--- src/rtl/v_line_sw.sv ---
// Vertical-line pad switch: muxes NMACROS stacked macros onto one pad column under Wishbone control.
// Optional CTRL lock bit is compiled in when V_LINE_SW_LOCK_EN is defined.
module v_line_sw #(
   parameter int          NMACROS   = 3,
   parameter int          EW_W      = 14,
   parameter int          SEL_W     = 3,
   parameter logic [31:0] BASE_ADR  = 32'h3000_0000,
   parameter int          BLANK_CYC = 4
) (
   input  logic                    wb_clk_i,
   input  logic                    wb_rst_i,
   input  logic                    wbs_stb_i,
   input  logic                    wbs_cyc_i,
   input  logic                    wbs_we_i,
   input  logic [3:0]              wbs_sel_i,
   input  logic [31:0]             wbs_adr_i,
   input  logic [31:0]             wbs_dat_i,
   output logic                    wbs_ack_o,
   output logic [31:0]             wbs_dat_o,
   input  logic [NMACROS*EW_W-1:0] west_o,
   input  logic [NMACROS*EW_W-1:0] west_oe,
   input  logic [NMACROS*EW_W-1:0] east_o,
   input  logic [NMACROS*EW_W-1:0] east_oe,
   output logic [EW_W-1:0]         west_o_selected,
   output logic [EW_W-1:0]         west_oe_selected,
   output logic [EW_W-1:0]         east_o_selected,
   output logic [EW_W-1:0]         east_oe_selected,
   input  logic [EW_W-1:0]         west_i,
   input  logic [EW_W-1:0]         east_i,
   output logic [NMACROS*EW_W-1:0] west_i_buf,
   output logic [NMACROS*EW_W-1:0] east_i_buf
);

   localparam int              CNT_W    = (BLANK_CYC > 1) ? $clog2(BLANK_CYC) : 1;
   localparam logic [CNT_W-1:0] CNT_LOAD = CNT_W'(BLANK_CYC - 1);
   localparam logic [SEL_W:0]  NMAC     = (SEL_W + 1)'(NMACROS);
   localparam logic [31:0]     STAT_ADR = BASE_ADR + 32'd4;

   typedef enum logic [1:0] {
      S_OFF,
      S_BLANK,
      S_ACTIVE
   } state_t;

   state_t            state, state_nxt;
   logic [CNT_W-1:0]  cnt, cnt_nxt;
   logic [SEL_W-1:0]  pend_sel, nxt_pend_sel, act_sel;
   logic              pend_en, nxt_pend_en, act_en;
   logic              err, lock;
   logic              adr_ctrl, adr_stat, req;
   logic              ctrl_wr, stat_wr, rd;
   logic              ctrl_apply, sel_bad, cfg_change, act_load;
   logic              err_set, err_clr;
   logic [31:0]       rd_data;
   logic [EW_W-1:0]   mux_w, mux_woe, mux_e, mux_eoe;
   logic              unused_wb;

   assign unused_wb = ^{wbs_sel_i, wbs_dat_i};

   assign west_i_buf = {NMACROS{west_i}};
   assign east_i_buf = {NMACROS{east_i}};

   // Gating req with ack guarantees at least one idle cycle between acks.
   assign adr_ctrl = (wbs_adr_i == BASE_ADR);
   assign adr_stat = (wbs_adr_i == STAT_ADR);
   assign req      = wbs_stb_i & wbs_cyc_i & (adr_ctrl | adr_stat) & ~wbs_ack_o;
   assign ctrl_wr  = req & wbs_we_i & adr_ctrl;
   assign stat_wr  = req & wbs_we_i & adr_stat;
   assign rd       = req & ~wbs_we_i;

`ifdef V_LINE_SW_LOCK_EN
   always_ff @(posedge wb_clk_i or posedge wb_rst_i) begin
      if (wb_rst_i)
         lock <= 1'b0;
      else if (ctrl_wr && wbs_sel_i[3] && wbs_dat_i[30])
         lock <= 1'b1;
   end
`else
   assign lock = 1'b0;
`endif

   // The write that sets lock still sees lock=0 here, so its fields apply.
   always_comb begin
      ctrl_apply   = ctrl_wr & ~lock;
      sel_bad      = ctrl_apply & wbs_sel_i[0] & ({1'b0, wbs_dat_i[SEL_W-1:0]} >= NMAC);
      nxt_pend_sel = pend_sel;
      nxt_pend_en  = pend_en;
      if (ctrl_apply && wbs_sel_i[0] && !sel_bad)
         nxt_pend_sel = wbs_dat_i[SEL_W-1:0];
      if (ctrl_apply && wbs_sel_i[3])
         nxt_pend_en = wbs_dat_i[31];
      cfg_change = ctrl_apply & ({nxt_pend_en, nxt_pend_sel} != {act_en, act_sel});
      err_set    = sel_bad | (ctrl_wr & lock);
      err_clr    = stat_wr & wbs_sel_i[1] & wbs_dat_i[9];
   end

   always_ff @(posedge wb_clk_i or posedge wb_rst_i) begin
      if (wb_rst_i) begin
         pend_sel <= '0;
         pend_en  <= 1'b0;
         err      <= 1'b0;
      end else begin
         pend_sel <= nxt_pend_sel;
         pend_en  <= nxt_pend_en;
         if (err_set)
            err <= 1'b1;
         else if (err_clr)
            err <= 1'b0;
      end
   end

   always_comb begin
      state_nxt = state;
      cnt_nxt   = cnt;
      act_load  = 1'b0;
      if (cfg_change) begin
         state_nxt = S_BLANK;
         cnt_nxt   = CNT_LOAD;
      end else if (state == S_BLANK) begin
         if (cnt == '0) begin
            act_load  = 1'b1;
            state_nxt = nxt_pend_en ? S_ACTIVE : S_OFF;
         end else begin
            cnt_nxt = cnt - 1'b1;
         end
      end
   end

   always_ff @(posedge wb_clk_i or posedge wb_rst_i) begin
      if (wb_rst_i) begin
         state   <= S_OFF;
         cnt     <= '0;
         act_sel <= '0;
         act_en  <= 1'b0;
      end else begin
         state <= state_nxt;
         cnt   <= cnt_nxt;
         if (act_load) begin
            act_sel <= nxt_pend_sel;
            act_en  <= nxt_pend_en;
         end
      end
   end

   always_comb begin
      mux_w   = '0;
      mux_woe = '0;
      mux_e   = '0;
      mux_eoe = '0;
      for (int unsigned k = 0; k < NMACROS; k++) begin
         if (act_sel == SEL_W'(k)) begin
            mux_w   = west_o [k*EW_W +: EW_W];
            mux_woe = west_oe[k*EW_W +: EW_W];
            mux_e   = east_o [k*EW_W +: EW_W];
            mux_eoe = east_oe[k*EW_W +: EW_W];
         end
      end
   end

   always_ff @(posedge wb_clk_i or posedge wb_rst_i) begin
      if (wb_rst_i) begin
         west_o_selected  <= '0;
         west_oe_selected <= '0;
         east_o_selected  <= '0;
         east_oe_selected <= '0;
      end else if (state == S_ACTIVE) begin
         west_o_selected  <= mux_w;
         west_oe_selected <= mux_woe;
         east_o_selected  <= mux_e;
         east_oe_selected <= mux_eoe;
      end else begin
         west_o_selected  <= '0;
         west_oe_selected <= '0;
         east_o_selected  <= '0;
         east_oe_selected <= '0;
      end
   end

   always_comb begin
      rd_data = '0;
      if (adr_ctrl) begin
         rd_data[SEL_W-1:0] = pend_sel;
         rd_data[30]        = lock;
         rd_data[31]        = pend_en;
      end else begin
         rd_data[SEL_W-1:0] = act_sel;
         rd_data[8]         = (state == S_BLANK);
         rd_data[9]         = err;
         rd_data[10]        = lock;
      end
   end

   always_ff @(posedge wb_clk_i or posedge wb_rst_i) begin
      if (wb_rst_i) begin
         wbs_ack_o <= 1'b0;
         wbs_dat_o <= '0;
      end else begin
         wbs_ack_o <= req;
         wbs_dat_o <= rd ? rd_data : '0;
      end
   end

endmodule

--- config.mk ---
export PLATFORM = ihp-sg13g2
export DESIGN_NAME = v_line_sw
export DESIGN_NICKNAME = d
export VERILOG_FILES = /design/src/rtl/v_line_sw.sv
export SDC_FILE = /design/constraint.sdc
export NUM_CORES = 1
export LEC_CHECK = 0
export ABC_AREA = 1
export CORE_ASPECT_RATIO = 0.9
export CORE_UTILIZATION = 50
export CTS_BUF_LIST = sg13g2_buf_4
export DETAILED_ROUTE_END_ITERATION = 8
export DONT_BUFFER_PORTS = 1
export PLACE_DENSITY = 0.73
export SLEW_MARGIN = 0
export SYNTH_ARGS = -nofsm -noshare
export SYNTH_HDL_FRONTEND = slang
export SYNTH_SLANG_ARGS = --single-unit
--- constraint.sdc ---
create_clock -name wb_clk_i -period 4.6 [get_ports wb_clk_i]
set_clock_uncertainty 0.2 [all_clocks]
set_input_delay 0 -clock wb_clk_i [delete_from_list [all_inputs] [get_ports wb_clk_i]]
set_output_delay 0 -clock wb_clk_i [all_outputs]
set_load 0.1 [all_outputs]
# == Yosys cells after proc, flatten, opt, wreduce, memory -nomap -nowiden ==
# Index checks and enable logic that the tools add are counted.
# totals
ff_bits,102
in_bits,269
out_inout_bits,173
wordCells,83
# classes
n_addsub,1
order_cmp,1
eq_ne,8
muxes,34
bitwise,15
n_reduce_logical,11
# ops
operator,n
14-bit 2-to-1 mux,16
32-bit by 30-bit == test with 1-bit output (second input constant),2
32-bit 2-to-1 mux,1
2-bit 2-to-1 mux,9
1-bit AND,12
1-bit 2-to-1 mux,6
3-bit 2-to-1 mux,2
2-bit nonzero test,3
4-bit inequality test,1
2-bit AND reduction,2
3-bit by 1-bit == test with 1-bit output (second input constant),1
3-bit by 2-bit == test with 1-bit output (second input constant),1
3-bit by 2-bit greater-or-equal comparator with 1-bit output (second input constant),1
1-bit logical AND,3
3-bit logical NOT,1
2-bit by 1-bit == test with 1-bit output (second input constant),1
2-bit == test (second input constant),1
2-bit logical NOT,1
2-bit inequality test (second input constant),1
1-bit inverter,2
2-bit by 1-bit subtractor with 2-bit output (second input constant),1
1-bit logical NOT,1
1-bit bitwise OR,1

# == Logic depth before layout (Yosys ltp) ==
# Gate-level depths: netlist (run 1).
# depth
word_depth,15
ltp_mapped,18
ltp_nobuf,18

# == Least setup slack after synthesis (run 1) ==
# OpenSTA, ideal clock, no wires.
# synth_timing
path_kind,reg-to-reg
from,reg wbs_ack_o
to,reg act_en
setup_time_ns,0.120
arrival_time_ns,1.386
required_ns,4.280
setup_slack_ns,2.894
stages_incl_launch_ff,13
path_buffers,0
period_less_slack_ns,1.706
path_cell_list,dfrbpq_1 nor3_2 nand3_1 nor2_2 nand3_1 nand2_1 nand3_1 nand2_1 nand3_1 nand2_2 nand2_2 nand2_1 nand2_1
# synth_between
elab_chain_cells,12
elab_cells_between_ends,15
cone_classes,eq/ne (1); mux (3); bitwise (7); reduce/logical (4)
# synth_lines
item,line,source
from (decl),18,"output logic wbs_ack_o,"
from (signal assigned),198,wbs_ack_o <= req;
1-bit inverter (*),66,assign req = wbs_stb_i & wbs_cyc_i & (adr_ctrl | adr_stat) & ~wbs_ack_o;
1-bit AND (*),66,
1-bit AND (*) (2 in a row),67,assign ctrl_wr = req & wbs_we_i & adr_ctrl;
1-bit AND (2 in a row),85,"sel_bad = ctrl_apply & wbs_sel_i[0] & ({1'b0, wbs_dat_i[SEL_W-1:0]} >= NMAC);"
1-bit logical NOT,88,if (ctrl_apply && wbs_sel_i[0] && !sel_bad)
1-bit logical AND,88,
3-bit 2-to-1 mux,88,
4-bit inequality test,92,"cfg_change = ctrl_apply & ({nxt_pend_en, nxt_pend_sel} != {act_en, act_sel});"
1-bit AND,92,
1-bit 2-to-1 mux,116,if (cfg_change) begin
to (signal assigned),140,act_en <= nxt_pend_en;
to (decl),48,"logic pend_en, nxt_pend_en, act_en;"
# Every way passes the cells marked *; elsewhere a longest branch is shown, timed or not.
# A chain may end at the register's enable or synchronous reset.

# == Worst setup path in the final report (run 1) ==
# layout_timing
from,in wbs_adr_i[8]
to,reg wbs_dat_o[1]
# layout_between
elab_chain_cells,6
elab_cells_between_ends,8
cone_classes,eq/ne (2); mux (2); bitwise (4)
# layout_lines
item,line,source
from (decl),16,"input logic [31:0] wbs_adr_i,"
32-bit by 30-bit == test with 1-bit output (on tied branches),"64, 65",
1-bit bitwise OR (*),66,
1-bit AND (*) (2 in a row),66,
net req,50,"logic adr_ctrl, adr_stat, req;"
1-bit AND (*),69,assign rd = req & ~wbs_we_i;
32-bit 2-to-1 mux (*),199,wbs_dat_o <= rd ? rd_data : '0;
to (signal assigned),199,
to (decl),19,"output logic [31:0] wbs_dat_o,"
# The timed path passes the listed nets; every way through them passes the cells marked *.

==> results of run 1 <==
[cells by family after synthesis]
group                  share of synthesized area (%)
buffers and inverters                          14.43
other                                        0.09528
AND/OR/NAND/NOR                                21.82
AO/OA/AOI/OAI                                  14.77
flip-flops                                     48.88
[per-stage QoR]
step	total power, mW	instance area, um2
detailed placement	0.9575	7154
CTS	1.259	9105
global placement	0.9567	7154
finish	1.480	11370
floorplan	1.101	7800
global route	1.514	11370
[final cells by class]
class | count | area share (%)
clock buffers | 17 | 2.170
clock inverters | 4 | 0.1915
inverters | 26 | 1.245
multi-input cells | 312 | 24.53
flip-flops and latches | 76 | 32.74
tie cells | 26 | 1.659
repair buffers | 235 | 37.47
[final timing paths]
path,cells past startpoint,to,slack [ps],start
worst max-delay path,14,wbs_dat_o[1],1160,wbs_adr_i[8]
worst min-delay path,7,pend_sel[0],40,wbs_stb_i
worst max register to register,9,east_o_selected[1],1980,act_sel[1]
worst min register to register,1,wbs_dat_o[9],90,err
max in group asynchronous,7,east_oe_selected[10],2950,wb_rst_i
min in group asynchronous,3,east_o_selected[0],280,wb_rst_i
[registers in the layout, summed over array words and instances (netlist names)]
register / cells
west_oe_selected: 14
state: 2
cnt: 2
err: 1
pend_sel: 3
east_o_selected: 14
wbs_dat_o: 6
wbs_ack_o: 1
act_en: 1
pend_en: 1
act_sel: 3
west_o_selected: 14
east_oe_selected: 14
[routing by layer]
layer	track usage (%)	routed length, um
Metal4	1.760	2920
Metal2	31.02	14080
Metal3	16.62	11540
Metal5	0	44
[cells in the final DEF (no fill, tap or decap)]
cell           instances
inv_1                 30
nand2_2                2
nand2b_1               3
nor2_1                44
a21oi_1               45
nor3_1                 5
nor3_2                 2
buf_1                 43
nor4_1                 5
nor2_2                 8
a221oi_1              15
a22oi_1               41
and2_1                 2
and3_1                 1
dfrbpq_1              76
dlygate4sd3_1        164
o21ai_1                6
tielo                 26
nand3_1               20
buf_4                 17
nand4_1                2
nand2_1               92
buf_16                28
nor2b_1               19
[critical path, delay by kind of cell]
family | cells | cell delay [ps]
buffers and inverters | 7 | 2790
and+or+nand+nor | 5 | 490
AOI/OAI and AO/OA | 2 | 120
[power breakdown]
part           total [mW]  internal (mW)    switching, mW
clock network       0.289          0.137            0.152
logic               0.306         0.0978            0.208
registers           0.885          0.885  0.0000000000261
[cells in the mapped netlist]
cell	count	area, um2
dfrbpq_1	76	3723
nand2_2	2	21.77
nand2_1	92	667.7
tielo	1	7.258
and2_1	2	18.14
a221oi_1	15	217.7
nand2b_1	3	27.22
nand3_1	20	181.4
buf_1	132	958.0
a22oi_1	41	444.8
nor2b_1	19	172.4
nor3_2	2	32.66
nor4_1	5	54.43
nor2_1	44	319.3
a21oi_1	45	408.2
nand4_1	2	21.77
nor3_1	5	45.36
o21ai_1	6	54.43
and3_1	1	12.70
nor2_2	8	87.09
inv_1	26	141.5
==> impl_metrics.yaml, run 1 <==
detailed_routing:
  drtIter0Drc: 476
  drtPass1Iterations: 6
  via_count: 4751
  ant_nets: 0
  routedWlPerCell_um: 41.06
  avgViaCountPerCell: 6.826
  remaining_drc_errors: 0
  drt_wl_total_um: 28580
floorplan:
  die_w_um: 165.1
  die_area_um2: 25110
  tap_cells: 0
  placementRows: 30
  start_util_pct: 51.84
  ioPinCount: 442
  core_area_um2: 14700
  die_h_um: 152.1
cells_and_area:
  n_fill_cell: 536
  finish.utilization_pct: 77.37
  multiInputGateArea_um2: 2789
  final_nets: 963
  fin_cells: 696
  diodes: 0
  drive_above_1_share_pct: 8.190
  ff_latch_area_um2: 3723
  syn_to_final_growth_pct: 49.25
sta:
  setup_ws_ps: 1160
  worst_hold_slack_ps: 35.55
  hold_viol: 0
  maxSlewViolCount: 0
  setup_viol: 0
  setup_tns_ps: 0
  tightestPinTransition_ps: 506.9
  rsz0062_at_grt: "false"
  fanout_violations: 1
  period_share_pct: 74.78
  slew_headroom_pct: 79.78
  max_freq_mhz: 290.7
  min_period_ps: 3440
clocking:
  h-tree-depth: 4
  cts_resized: 0
  cts_tree: "done"
  clk_latency_ps: 280
  cts_buffer_depth: 2
  numCtsBuffers: 17
  cts_sinks: 76
  cts.clk_slew.worst_paths_ps: 40
  postCtsSetupRepairBufs: 0
  ctsHoldBuffers: 103
  root_buffer: "buf_4"
power:
  leakagePower_nw: 335.9
  powerDensity_nw_per_um2: 130.2
  irDropWorstVdd_v: 0.001488
outcome:
  status: "complete, but fails checks"
  violations: "fanout limit"
setup_path:
  cp_max_fo: 5
  endpoint_kind: "register"
  max_stage_delay_ps: 440
  crit_top_cell: "dlygate4sd3_1"
  critPathLaunchType: "input port"
  cpMaxStageDelayCell: "dlygate4sd3_1"
  crit_required_ps: 4560
  crit_arrival_ps: 3400
  critical_path_class: "input port to register"
  path_cells: "dlygate4sd3_1 > nor4_1 > dlygate4sd3_1 > nand4_1 > dlygate4sd3_1 > nor2_1 > dlygate4sd3_1 > and2_1 > nor2b_1 > dlygate4sd3_1 > o21ai_1 > dlygate4sd3_1 > a21oi_1 > dlygate4sd3_1"
placement:
  hpwlAfterDp_um: 16980
  dpl.cell_count: 483
  pre_cts_ws_ps: 2555
  gp_congestion: 0.6856
  portBuffers: 0
global_routing:
  grt_pass1_wl_um: 32990
  antenna_found_initial: 0
  grt_remaining_overflow: 0
  grt_pass1_vias: 4040
  grt_max_degree: 17
  grtUsageTotal_pct: 11.98
run:
  maxCapViolations: 0
synthesis:
  synth_area_um2: 7619
  yosys_warnings: 1
  syn_area_per_cell_um2: 13.93
  synth_cell_types: 21
  yosysSeqAreaShare_pct: 48.88
  syn_inst: 547
  ys_ff_latch: 76
worst_hold_path:
  hold_path_class: "input port to register"
(Power assumes the default switching activity.)
==> inputs of run 2 (changes only) <==
- PLACE_DENSITY: 0.73 -> 0.76
- clock period: 4.6 -> 2.8 ns (I/O delays scaled with it)
==> impl_metrics.yaml, run 2 (synthesis gave the netlist of run 1 again) <==
outcome:
  status: "complete, but fails checks"
  violations: "hold timing, fanout limit"
floorplan:
  die_area_um2: 25110
  ioPinCount: 442
  die_w_um: 165.1
  core_area_um2: 14700
  die_h_um: 152.1
  start_util_pct: 51.84
  placementRows: 30
  tap_cells: 0
setup_path:
  critPathLaunchType: "input port"
  reg2regPathDepth: 9
  endpoint_kind: "register"
  cp_max_fo: 5
  max_stage_delay_ps: 440
  cpMaxStageDelayCell: "dlygate4sd3_1"
  startpoint: "wbs_adr_i[12]"
  reg2reg_to: "east_o_selected[4]"
  crit_top_cell: "dlygate4sd3_1"
  critical-path-top-delay-family: "buffers and inverters"
  critical_path_buf_inv_count: 5
  critical_path_class: "input port to register"
  path_depth: 11
  crit_arrival_ps: 2610
  path_cells: "dlygate4sd3_1 > nor4_1 > dlygate4sd3_1 > nand4_1 > dlygate4sd3_1 > nor2_1 > and2_1 > nor2b_1 > dlygate4sd3_1 > and3_1 > dlygate4sd3_1"
  crit_required_ps: 2780
  r2r_slack_ps: 240
  r2r-start: "act_sel[1]"
run:
  maxCapViolations: 0
placement:
  portBuffers: 0
  gp_congestion: 0.7033
  hpwlAfterDp_um: 16630
sta:
  max_freq_mhz: 379.3
  min_period_ps: 2637
  rsz0062_at_grt: "false"
  fanout_violations: 1
  period_share_pct: 94.17
  setup_viol: 0
  hold_viol: 1
  worst_hold_slack_ps: -6.566
  tightestPinTransition_ps: 608.1
  maxSlewViolCount: 0
  slew_headroom_pct: 75.75
  setup_tns_ps: 0
clocking:
  cts_sinks: 76
  cts.clk_slew.worst_paths_ps: 50
  cts_buffer_depth: 2
  cts_resized: 0
  cts_tree: "done"
  numCtsBuffers: 17
  root_buffer: "buf_4"
  postCtsSetupRepairBufs: 0
  h-tree-depth: 4
  clk_latency_ps: 290
cells_and_area:
  diodes: 0
  drive_above_1_share_pct: 8.559
  n_fill_cell: 536
  layout_common_cells: "169 x dlygate4sd3_1, 92 x nand2_1, 76 x dfrbpq_1"
  final_nets: 968
  syn_to_final_growth_pct: 50.58
  layout_commonest_cell: "dlygate4sd3_1"
global_routing:
  grt_pass1_vias: 4043
  grt_pass1_wl_um: 33280
  antenna_found_initial: 0
  grtUsageTotal_pct: 12.24
  grt_remaining_overflow: 0
  grt_max_degree: 17
power:
  p_comb_share_pct: 20.5
  leakagePower_nw: 330.8
  sw_frac_of_total_pct: 24.43
  powerDensity_nw_per_um2: 212.2
  irDropWorstVdd_v: 0.001854
  power_frac_seq_pct: 59.7
  power.switching_uw: 594.7
  internal_power_mw: 1.839
  p_clk_share_pct: 19.7
detailed_routing:
  drt_wl_total_um: 28350
  drtIter0Drc: 412
  routedWlPerCell_um: 40.44
  remaining_drc_errors: 0
  avgViaCountPerCell: 6.658
  ant_nets: 0
  drtPass1Iterations: 5
  via_count: 4667
worst_hold_path:
  min_to: "pend_sel[1]"
  hold_depth: 7
  hold_path_class: "input port to register"
  holdCritStartpoint: "wbs_stb_i"
run 2: changes by cell type in the layout (fill, tap and decap cells not counted):
cell | previous run | this run
dlygate4sd3_1 | 164 | 169
buf_1 | 43 | 40
buf_2 | 0 | 2
buf_8 | 0 | 1
run 2: worst max path at each step:
stage | to | slack [ps]
floorplan | act_en | 1070
global placement | act_sel[0] | 810
detailed placement | act_sel[0] | 770
CTS | act_sel[0] | 490
global route | wbs_dat_o[31] | 80
finish | wbs_dat_o[31] | 160
run 2: tightest hold or removal path: stages:
cell     delay (ps)
nand2_1          40
nor3_2           40
nand3_1          80
nor3_2           50
nand3_1          60
nand2_1          80
inv_1            70
run 2: layout make-up:
cell class / instances / area (um2) / share of cell area (%)
multi-input cells: 312 / 2789 / 24.31
inverters: 26 / 141.5 / 1.234
flip-flops and latches: 76 / 3723 / 32.45
clock inverters: 4 / 21.77 / 0.1898
clock buffers: 17 / 246.8 / 2.151
repair buffers: 240 / 4362 / 38.02
tie cells: 26 / 188.7 / 1.645
run 2: layer usage:
metal / routed length [um] / track usage [%] / up-vias
Metal3: 11800 / 16.76 / 365
Metal4: 2876 / 1.513 / 6
Metal5: 12 / 0 / -
Metal2: 13650 / 32.29 / 2227
Metal1: - / - / 2069
run 2: through the flow:
stage / power, mW / area [um2] / worst slack [ps] / std cells / util [%]
final: 2.434 / 11470 / 163.3 / 701 / 78.06
after global routing: 2.483 / 11470 / 80.32 / 701 / 78.06
after CTS: 2.061 / 9108 / 488.6 / 606 / 61.98
after detailed placement: 1.573 / 7174 / 767.2 / 483 / 48.81
after global placement: 1.572 / 7174 / 805.1 / 483 / 48.81
after floorplan: 1.809 / 7800 / 1071 / 572 / -
run 2: power groups by stage:
stage / logic [mW] / clock network [mW] / registers (mW)
floorplan: 0.332 / 0 / 1.48
global placement: 0.0982 / 0 / 1.47
detailed placement: 0.0996 / 0 / 1.47
CTS: 0.142 / 0.464 / 1.45
global route: 0.510 / 0.521 / 1.45
finish: 0.500 / 0.480 / 1.45
run 2: what timing repair did:
item	CTS	global route
endpoints found under the hold margin	165	117
endpoints found under the setup margin	0	0
hold buffers	102	95
